$ cat config.mk
export PLATFORM = ihp-sg13g2
export DESIGN_NAME = opc_sysbus_flat
export DESIGN_NICKNAME = d
export VERILOG_FILES = /design/src/rtl/opc_sysbus_if.sv /design/src/rtl/opc_sysbus.sv /design/src/flat_wrapper.sv
export SDC_FILE = /design/constraint.sdc
export NUM_CORES = 1
export LEC_CHECK = 0
export ABC_AREA = 0
export BUFFER_PORTS_ARGS = -buffer_cell sg13g2_buf_2
export CORE_UTILIZATION = 50
export DETAILED_ROUTE_END_ITERATION = 16
export PLACE_DENSITY = 0.86
export SYNTH_ARGS = -nofsm -noshare
export SYNTH_HDL_FRONTEND = slang
export SYNTH_SLANG_ARGS = --single-unit
export TNS_END_PERCENT = 100
$ cat constraint.sdc
create_clock -name clk -period 3.25 [get_ports clk]
set_input_delay 0.8125 -clock clk [delete_from_list [all_inputs] [get_ports clk]]
set_output_delay 0.8125 -clock clk [all_outputs]
set_load 0.03 [all_outputs]
$ cat src/rtl/opc_sysbus_if.sv
// rtl/opc_sysbus_if.sv - CPU-side request/ready bus between an OPC-class CPU and opc_sysbus
interface opc_sysbus_if #(
  parameter int ADDR_W = 16,
  parameter int DATA_W = 16
);
  logic [ADDR_W-1:0] cpu_addr;
  logic [DATA_W-1:0] cpu_wdata;
  logic              cpu_rnw;
  logic              cpu_req;
  logic [DATA_W-1:0] cpu_rdata;
  logic              cpu_ready;

  modport master (
    output cpu_addr, cpu_wdata, cpu_rnw, cpu_req,
    input  cpu_rdata, cpu_ready
  );

  modport slave (
    input  cpu_addr, cpu_wdata, cpu_rnw, cpu_req,
    output cpu_rdata, cpu_ready
  );
endinterface

$ cat src/rtl/opc_sysbus.sv
// rtl/opc_sysbus.sv - system bus controller: RAM region, ack/wait I/O slots, access timeout, sticky error
module opc_sysbus #(
  parameter int                ADDR_W       = 16,
  parameter int                DATA_W       = 16,
  parameter int                RAMSIZE      = 11,
  parameter logic [ADDR_W-1:0] IO_BASE      = 16'hFE00,
  parameter int                NUM_IO       = 4,
  parameter int                IO_SLOT_BITS = 3,
  parameter int                TIMEOUT      = 15
) (
  input  logic                     clk,
  input  logic                     reset_b,
  opc_sysbus_if.slave              bus,
  output logic                     ram_cs_b,
  input  logic [DATA_W-1:0]        ram_rdata,
  output logic [NUM_IO-1:0]        io_cs_b,
  output logic [IO_SLOT_BITS-1:0]  io_addr,
  output logic [DATA_W-1:0]        io_wdata,
  output logic                     io_rnw,
  input  logic [NUM_IO*DATA_W-1:0] io_rdata,
  input  logic [NUM_IO-1:0]        io_ack,
  input  logic                     err_clr,
  output logic                     bus_err
);
  localparam int              SLOT_W    = (NUM_IO > 1) ? $clog2(NUM_IO) : 1;
  localparam int              HI_W      = ADDR_W - IO_SLOT_BITS;
  localparam logic [HI_W-1:0] NUM_IO_HI = HI_W'(NUM_IO);
  localparam logic [7:0]      LAST_WAIT = 8'(TIMEOUT - 1);

  typedef enum logic [1:0] {IDLE, IO_WAIT, DONE} state_t;

  state_t            state, state_nxt;
  logic [SLOT_W-1:0] slot_q;
  logic [DATA_W-1:0] rdata_q;
  logic [7:0]        wait_cnt;

  logic [ADDR_W-1:0] io_off;
  logic              is_ram, is_io;
  logic [SLOT_W-1:0] slot_dec;
  logic              ack_sel;
  logic [DATA_W-1:0] io_rdata_sel;
  logic              start_io, unmapped_hit, timeout_hit;

  // Decode the live CPU address; RAM wins wherever it overlaps the I/O window.
  always_comb begin
    io_off   = bus.cpu_addr - IO_BASE;
    is_ram   = (bus.cpu_addr >> RAMSIZE) == '0;
    is_io    = !is_ram && (bus.cpu_addr >= IO_BASE) &&
               (io_off[ADDR_W-1:IO_SLOT_BITS] < NUM_IO_HI);
    slot_dec = io_off[IO_SLOT_BITS +: SLOT_W];
  end

  // Only the latched slot's strobe and read word matter; other slots are ignored.
  always_comb begin
    ack_sel      = 1'b0;
    io_rdata_sel = '1;
    for (int i = 0; i < NUM_IO; i++) begin
      if (slot_q == SLOT_W'(i)) begin
        ack_sel      = io_ack[i];
        io_rdata_sel = io_rdata[i*DATA_W +: DATA_W];
      end
    end
  end

  assign start_io     = (state == IDLE) && bus.cpu_req && is_io;
  assign unmapped_hit = (state == IDLE) && bus.cpu_req && !is_ram && !is_io;
  assign timeout_hit  = (state == IO_WAIT) && !ack_sel && (wait_cnt == LAST_WAIT);

  // State register.
  always_ff @(posedge clk or negedge reset_b) begin
    if (!reset_b) state <= IDLE;
    else          state <= state_nxt;
  end

  // Next-state: RAM and unmapped accesses finish in IDLE, I/O goes through IO_WAIT and DONE.
  always_comb begin
    state_nxt = state;
    case (state)
      IDLE:    if (start_io) state_nxt = IO_WAIT;
      IO_WAIT: if (ack_sel || timeout_hit) state_nxt = DONE;
      DONE:    state_nxt = IDLE;
      default: state_nxt = IDLE;
    endcase
  end

  // Outputs: chip selects, ready and read-data steering; RAM select is held off during reset.
  always_comb begin
    ram_cs_b      = 1'b1;
    io_cs_b       = '1;
    bus.cpu_ready = 1'b1;
    bus.cpu_rdata = '1;
    case (state)
      IDLE: begin
        if (bus.cpu_req) begin
          if (is_ram) begin
            ram_cs_b      = !reset_b;
            bus.cpu_rdata = ram_rdata;
          end else if (is_io) begin
            bus.cpu_ready = 1'b0;
          end
        end
      end
      IO_WAIT: begin
        bus.cpu_ready = 1'b0;
        for (int i = 0; i < NUM_IO; i++) begin
          io_cs_b[i] = (slot_q != SLOT_W'(i));
        end
      end
      DONE: begin
        bus.cpu_rdata = rdata_q;
      end
      default: ;
    endcase
  end

  // I/O datapath: capture the request on entry, count wait cycles, capture the result on exit.
  always_ff @(posedge clk or negedge reset_b) begin
    if (!reset_b) begin
      slot_q   <= '0;
      io_addr  <= '0;
      io_wdata <= '0;
      io_rnw   <= 1'b1;
      rdata_q  <= '1;
      wait_cnt <= '0;
    end else if (start_io) begin
      slot_q   <= slot_dec;
      io_addr  <= io_off[IO_SLOT_BITS-1:0];
      io_wdata <= bus.cpu_wdata;
      io_rnw   <= bus.cpu_rnw;
      wait_cnt <= '0;
    end else if (state == IO_WAIT) begin
      if (ack_sel)          rdata_q  <= io_rdata_sel;
      else if (timeout_hit) rdata_q  <= '1;
      else                  wait_cnt <= wait_cnt + 8'd1;
    end
  end

  // Sticky error flag; a new fault in the same cycle beats the clear.
  always_ff @(posedge clk or negedge reset_b) begin
    if (!reset_b)                        bus_err <= 1'b0;
    else if (unmapped_hit || timeout_hit) bus_err <= 1'b1;
    else if (err_clr)                    bus_err <= 1'b0;
  end
endmodule

$ cat src/flat_wrapper.sv
// flat-port wrapper written by rule: the top's interface ports become plain ports
module opc_sysbus_flat 
#(
  parameter int                ADDR_W       = 16,
  parameter int                DATA_W       = 16,
  parameter int                RAMSIZE      = 11,
  parameter logic [ADDR_W-1:0] IO_BASE      = 16'hFE00,
  parameter int                NUM_IO       = 4,
  parameter int                IO_SLOT_BITS = 3,
  parameter int                TIMEOUT      = 15
)
  (clk, reset_b, ram_cs_b, ram_rdata, io_cs_b, io_addr, io_wdata, io_rnw, io_rdata, io_ack, err_clr, bus_err, bus_cpu_addr, bus_cpu_wdata, bus_cpu_rnw, bus_cpu_req, bus_cpu_rdata, bus_cpu_ready);
  opc_sysbus_if #(.ADDR_W(ADDR_W), .DATA_W(DATA_W)) bus_i ();
  input  logic clk;
  input  logic reset_b;
  output logic ram_cs_b;
  input  logic [DATA_W-1:0] ram_rdata;
  output logic [NUM_IO-1:0] io_cs_b;
  output logic [IO_SLOT_BITS-1:0] io_addr;
  output logic [DATA_W-1:0] io_wdata;
  output logic io_rnw;
  input  logic [NUM_IO*DATA_W-1:0] io_rdata;
  input  logic [NUM_IO-1:0] io_ack;
  input  logic err_clr;
  output logic bus_err;
  input wire logic [$bits(bus_i.cpu_addr)-1:0] bus_cpu_addr;
  input wire logic [$bits(bus_i.cpu_wdata)-1:0] bus_cpu_wdata;
  input wire logic [$bits(bus_i.cpu_rnw)-1:0] bus_cpu_rnw;
  input wire logic [$bits(bus_i.cpu_req)-1:0] bus_cpu_req;
  output wire logic [$bits(bus_i.cpu_rdata)-1:0] bus_cpu_rdata;
  output wire logic [$bits(bus_i.cpu_ready)-1:0] bus_cpu_ready;
  assign bus_i.cpu_addr = bus_cpu_addr;
  assign bus_i.cpu_wdata = bus_cpu_wdata;
  assign bus_i.cpu_rnw = bus_cpu_rnw;
  assign bus_i.cpu_req = bus_cpu_req;
  assign bus_cpu_rdata = bus_i.cpu_rdata;
  assign bus_cpu_ready = bus_i.cpu_ready;
  opc_sysbus #(.ADDR_W(ADDR_W), .DATA_W(DATA_W), .RAMSIZE(RAMSIZE), .IO_BASE(IO_BASE), .NUM_IO(NUM_IO), .IO_SLOT_BITS(IO_SLOT_BITS), .TIMEOUT(TIMEOUT)) u_core (.clk(clk), .reset_b(reset_b), .bus(bus_i), .ram_cs_b(ram_cs_b), .ram_rdata(ram_rdata), .io_cs_b(io_cs_b), .io_addr(io_addr), .io_wdata(io_wdata), .io_rnw(io_rnw), .io_rdata(io_rdata), .io_ack(io_ack), .err_clr(err_clr), .bus_err(bus_err));
endmodule
==> results of run 1 <==
## report_power, final
| group | switching (mW) | internal [mW] |
|---|---|---|
| logic | 0.0359 | 0.0548 |
| registers | 0.00348 | 0.812 |
| clock network | 0.132 | 0.109 |
## how the worst min path moves through the flow
| stage | start | end | slack (ps) | cells past startpoint |
|---|---|---|---|---|
| global route | u_core.rdata_q[15] | u_core.rdata_q[15] | 330 | 1 |
| finish | u_core.rdata_q[3] | u_core.rdata_q[3] | 320 | 1 |
| detailed placement | u_core.rdata_q[3] | u_core.rdata_q[3] | 310 | 1 |
| floorplan | u_core.rdata_q[0] | u_core.rdata_q[0] | 290 | 1 |
| global placement | u_core.rdata_q[2] | u_core.rdata_q[2] | 300 | 1 |
| CTS | u_core.rdata_q[3] | u_core.rdata_q[3] | 320 | 1 |
## stage by stage
| step | hold slack, ps | power, mW | instance area [µm²] | cells |
|---|---|---|---|---|
| floorplan | 292.3 | 0.8523 | 4924 | 240 |
| global placement | 299.3 | 0.9134 | 6387 | 412 |
| detailed placement | 305.7 | 0.9170 | 6387 | 412 |
| CTS | 319.2 | 1.152 | 6555 | 428 |
| global route | 327.3 | 1.185 | 6555 | 428 |
| finish | 315.6 | 1.147 | 6555 | 428 |
## synth_stat cells, drive strengths merged
master	number
nand4	4
nand2	7
nand3	4
dfrbpq	49
nor3	1
nor2b	3
inv	27
and2	3
nor2	26
o21ai	2
mux2	23
a21o	20
nand2b	2
a21oi	4
buf	16
or2	1
and4	2
nor4	5
mux4	17
or3	1
a221oi	3
a22oi	16
xnor2	3
nand3b	1
## sequential cells by signal (all words and copies together), names as in the netlist
register and cells:
u_core.io_addr 3, u_core.io_rnw 1, u_core.slot_q 2, u_core.bus_err 1
u_core.rdata_q 16, u_core.io_wdata 16, u_core.wait_cnt 8, u_core.state 2
## critical path: cells and delay by family
kind,cells,cell delay (ps)
simple gates,2,560
buf+inv,3,430
compound gates,1,120
## cell type report
class	count	area (µm²)	area share, %
Clock inverter	7	38.10	0.5812
Sequential cell	49	2400	36.62
Clock buffer	9	130.6	1.993
Multi-Input combinational cell	148	2179	33.24
Timing Repair Buffer	188	1660	25.33
Inverter	27	147.0	2.242
## logic make-up (layout without fill, tap and decap cells)
logic type                count (synthesis)  in the layout  share of synthesized area [%]
AOI/OAI and AO/OA                        45             45                          10.67
xor gates and xnor gates                  3              3                         0.8844
buffers and inverters                    43            231                          7.002
DFF                                      49             49                          48.75
muxes                                    40             40                          21.63
and+or+nand+nor                          60             60                          11.06
## routing by layer
layer   GRT usage [%]  up-vias  part of all wire (%)
Metal5              0        -                 0.016
Metal4         0.1304        2                   2.3
Metal3          14.04       60                    43
Metal2          25.48     1158                    55
Metal1              -     1291                     -
==> run summary, run 1 <==
Die X -> 134.2 µm
initial antenna violation count -> 0
gpl congestion -> 0.5822
critical path fanouts, max -> 8
syn_area_per_cell -> 20.52 µm²
Final setup viols -> 0
FMAX -> 365.8 MHz
reg2reg setup slack -> 1660 ps
First DRT Iteration DRCs -> 176
Worst path most repeated cell -> buf_2
HP Class -> reg2reg
synth-to-layout area growth -> 33.12%
TritonCTS buffer count -> 9
Rel. slew slack -> 82.83%
commonest cells after routing, fill and taps aside -> buf_2 (163), dfrbpq_1 (49), inv_1 (34)
wl on Metal2 -> 6926 µm
Arr. time, crit path -> 1920 ps
Avg WL per Cell -> 29.63 µm
Critical Path, Cell by Cell -> buf_2, nor4_1, and4_1, buf_1, a22oi_1, buf_2
Vias/cell -> 5.867
# diodes -> 0
Clock Path Buffers -> 2
Clock Latency Late Sink -> 230 ps
first-pass GRT wire length -> 18,840 µm
max-fanout violation count -> 0
status -> finished clean
gate count after technology mapping -> 240
P_leak -> 220.4 nW
Total Routing Usage GR -> 9.568%
post-CTS sizing -> 0
share of layout cells above drive strength 1 -> 40.89%
nets -> 544
number of synthesized register bits -> 49
Setup TNS Final -> 0 ps
CTS tree -> built
Worst Clk Skew -> 4.625 ps
worst flop-to-flop path startpoint -> u_core.slot_q[0]
Crit Path Category -> in2out
Final WS setup -> 516.3 ps
largest net degree at the start of global routing -> 9
Final Max Slew Viols -> 0
number of global-route vias before repair -> 2,606
Final Core Density -> 70.16%
most common cell after layout, fill and taps aside -> buf_2
Metal3 wire len -> 5465 µm
Post-Route WL -> 12,680 µm
I/O Buffers -> 163
Routed Antenna Nets -> 0
hold buffers post-CTS -> 0
Yosys warning total -> 1
Yosys top cell area share -> 48.75%
library cells used by synthesis -> 29
Setup crit end kind -> output pin
Post-DP HPWL -> 11,030 µm
synthesized cell area -> 0.004924 mm²
I/O pin count -> 164
maximum vdd drop -> 1.053 mV
Crit path required time -> 2440 ps
Metal4 Wirelength -> 286 µm
H-tree depth -> 3
dpl ws -> 540.5 ps
syn nets -> 361
Setup crit start kind -> input port
Die H -> 134.2 µm
DRC viols -> 0
unrepaired setup endpoints after global routing -> false
measured slew at the worst slew-check pin -> 430.6 ps
Slowest cell on crit path -> and4_1
pwr/cell area -> 174.9 mW/mm²
clk slew on worst S/H paths -> 50 ps
Filler cells -> 422
reg2reg path depth -> 7
CP max stage delay -> 350 ps
synth top area cells -> dfrbpq_1 (49%), mux4_1 (13%), mux2_1 (8.5%), a21o_1 (5.2%), nor2_1 (3.8%)
initial core utilization -> 52.70%
Clock Sinks -> 49
n_taps -> 0
sequential-to-total area share from yosys stat -> 48.75%
max cap viols -> 0
die area -> 0.01802 mm²
fin crit period -> 2734 ps
r2r endpoint -> u_core.rdata_q[6]
drt pass-1 iters -> 4
Synth area leader -> dfrbpq_1
CP startpoint -> bus_cpu_addr[14]
grt ovf -> 0
Core ar. -> 0.009344 mm²
site row count -> 25
setup bufs post-CTS -> 0
Clock Tree Root -> buf_4
crit path to -> bus_cpu_rdata[6]
Fin. Hold Viols -> 0
total number of vias -> 2,511
Period Utilization, post-route -> 84.11%
No activity file was read; power rests on OpenSTA's default activity.
==> run 2, diff against run 1 <==
CORE_UTILIZATION = 47   (was 50)
PLACE_DENSITY = 0.81   (was 0.86)
clock period = 2.75 ns   (was 3.25 ns; I/O delays follow)
==> run 2 against run 1 <==
  * Critical path depth is the same
  * Worst setup slack lost 240 ps
  * Power grew 19%
  * Clock skew grew 1.7 ps
  * Die area grew 4.7%
  * Via count shrank 0.84%
  * Register-to-register slack lost 450 ps
  * Final cell count is the same
  * Worst hold slack gained 1.9 ps
  * Critical path type unchanged
  * Critical endpoint unchanged
==> run summary, run 2 (same netlist as run 1, synthesis figures left out) <==
status -> finished clean
Die X -> 137.4 µm (+2.3%)
share of layout cells above drive strength 1 -> 40.89% (unchanged)
Routed Antenna Nets -> 0 (unchanged)
Period Utilization, post-route -> 89.85%
initial core utilization -> 49.24% (-3.5 points)
Clock Tree Root -> buf_4
fin crit period -> 2471 ps
Vias/cell -> 5.818 (-0.84%)
I/O Buffers -> 163 (unchanged)
n_taps -> 0 (unchanged)
CTS tree -> built
measured slew at the worst slew-check pin -> 343.0 ps (-87.58 ps)
FMAX -> 404.7 MHz
Fin. Hold Viols -> 0 (unchanged)
hold buffers post-CTS -> 0 (unchanged)
synth-to-layout area growth -> 33.12% (unchanged)
critical path fanouts, max -> 8 (unchanged)
Setup crit start kind -> input port
die area -> 0.01887 mm² (+4.7%)
sw power -> 0.2067 mW (+21%)
max-fanout violation count -> 0 (unchanged)
Total Routing Usage GR -> 9.056% (-0.51 points)
Logic pwr share -> 7.9% (about the same)
max cap viols -> 0 (unchanged)
maximum vdd drop -> 2.373 mV (+130%)
Arr. time, crit path -> 1780 ps (-140 ps)
Final Max Slew Viols -> 0 (unchanged)
Clock Path Buffers -> 2 (unchanged)
Cell Int Power -> 1.153 mW (+18%)
Filler cells -> 486 (+15%)
Post-DP HPWL -> 10,980 µm (-0.43%)
grt ovf -> 0 (unchanged)
total number of vias -> 2,490 (-0.84%)
Clock Sinks -> 49 (unchanged)
Crit Path Category -> in2out
Rel. slew slack -> 86.32% (+3.5 points)
Final setup viols -> 0 (unchanged)
# diodes -> 0 (unchanged)
Crit path required time -> 2060 ps (-380 ps)
Post-DP Area -> 0.006387 mm² (unchanged)
I/O pin count -> 164 (unchanged)
commonest cells after routing, fill and taps aside -> buf_2 (163), dfrbpq_1 (49), inv_1 (34)
setup bufs post-CTS -> 0 (unchanged)
Die H -> 137.4 µm (+2.3%)
CP top delay family -> simple AND/OR/NAND/NOR gates
WHS -> 317.6 ps (+1.908 ps)
largest net degree at the start of global routing -> 9 (unchanged)
cell area after layout -> 0.006555 mm² (unchanged)
first-pass GRT wire length -> 18,940 µm (+0.50%)
Avg WL per Cell -> 30.00 µm (+1.2%)
initial antenna violation count -> 0 (unchanged)
Clock Latency Late Sink -> 230 ps (about the same)
site row count -> 26 (+4.0%)
Worst path most repeated cell -> buf_2
share of power burned in registers -> 70.9% (-0.2 points)
Switching Share -> 15.21% (+0.27 points)
TritonCTS buffer count -> 9 (unchanged)
CP max stage delay -> 340 ps (about the same)
pwr/cell area -> 207.4 mW/mm² (+19%)
number of global-route vias before repair -> 2,619 (+0.50%)
clock power share -> 21.2% (+0.2 points)
drt pass-1 iters -> 4 (unchanged)
HP Class -> reg2reg
Setup crit end kind -> output pin
H-tree depth -> 3 (unchanged)
Setup TNS Final -> 0 ps (unchanged)
nets -> 544 (unchanged)
First DRT Iteration DRCs -> 203 (+15%)
P_leak -> 257.6 nW (+17%)
Slowest cell on crit path -> and4_1
gpl congestion -> 0.6089 (+4.6%)
DRC viols -> 0 (unchanged)
Worst Path Buf+Inv -> 3 (unchanged)
Worst Clk Skew -> 6.346 ps (+1.721 ps)
most common cell after layout, fill and taps aside -> buf_2
post-CTS sizing -> 0 (unchanged)
Post-Route WL -> 12,840 µm (+1.2%)
Core ar. -> 0.01000 mm² (+7.0%)
Critical Path, Cell by Cell -> buf_2, nor4_1, and4_1, buf_1, a22oi_1, buf_2
unrepaired setup endpoints after global routing -> false
Top Registers -> u_core.io_wdata: 16 flops, u_core.rdata_q: 16 flops, u_core.wait_cnt: 8 flops
clk slew on worst S/H paths -> 50 ps (about the same)
## run 2: final cells by class
| cell class | instances | area, µm² | area share (%) |
|---|---|---|---|
| multi-input combinational | 148 | 2179 | 33.24 |
| clock inverter | 7 | 38.10 | 0.5812 |
| sequential | 49 | 2400 | 36.62 |
| clock buffer | 9 | 130.6 | 1.993 |
| timing repair buffer | 188 | 1660 | 25.33 |
| inverter | 27 | 147.0 | 2.242 |
## run 2: path summary, 6_finish.rpt
| check | slack, ps | startpoint | cells after the start | end |
|---|---|---|---|---|
| worst max-delay path | 280 | bus_cpu_addr[14] | 6 | bus_cpu_rdata[6] |
| worst min-delay path | 320 | u_core.rdata_q[10] | 1 | u_core.rdata_q[10] |
| worst max register to register | 1210 | u_core.wait_cnt[0] | 6 | u_core.rdata_q[9] |
| worst min register to register | 320 | u_core.rdata_q[10] | 1 | u_core.rdata_q[10] |
| max in group asynchronous | 1350 | reset_b | 4 | u_core.io_wdata[11] |
| min in group asynchronous | 860 | reset_b | 2 | u_core.rdata_q[10] |
## run 2: per-stage QoR
| step | instances | utilization, % | total power [mW] | worst slack (ps) |
|---|---|---|---|---|
| 6_report | 428 | 65.55 | 1.360 | 279.2 |
| 5_1_grt | 428 | 65.55 | 1.401 | 190.8 |
| 4_1_cts | 428 | 65.55 | 1.368 | 279.5 |
| 3_5_place_dp | 412 | 63.86 | 1.084 | 278.1 |
| 3_3_place_gp | 412 | 63.86 | 1.080 | 350.7 |
| 2_1_floorplan | 240 | - | 1.007 | 505.9 |
## run 2: metal layers
metal | GRT usage [%] | wire (µm) | up-vias
Metal1 | - | - | 1286
Metal4 | 0.1469 | 492 | 0
Metal5 | 0 | 0 | -
Metal3 | 13.34 | 5494 | 64
Metal2 | 24.14 | 6851 | 1140
## run 2: power by group through the flow
stage / registers, mW / clock network [mW] / logic [mW]
4_1_cts: 0.963 / 0.297 / 0.107
3_5_place_dp: 0.977 / 0 / 0.107
3_3_place_gp: 0.977 / 0 / 0.103
2_1_floorplan: 0.979 / 0 / 0.0279
5_1_grt: 0.963 / 0.322 / 0.116
6_report: 0.964 / 0.288 / 0.108
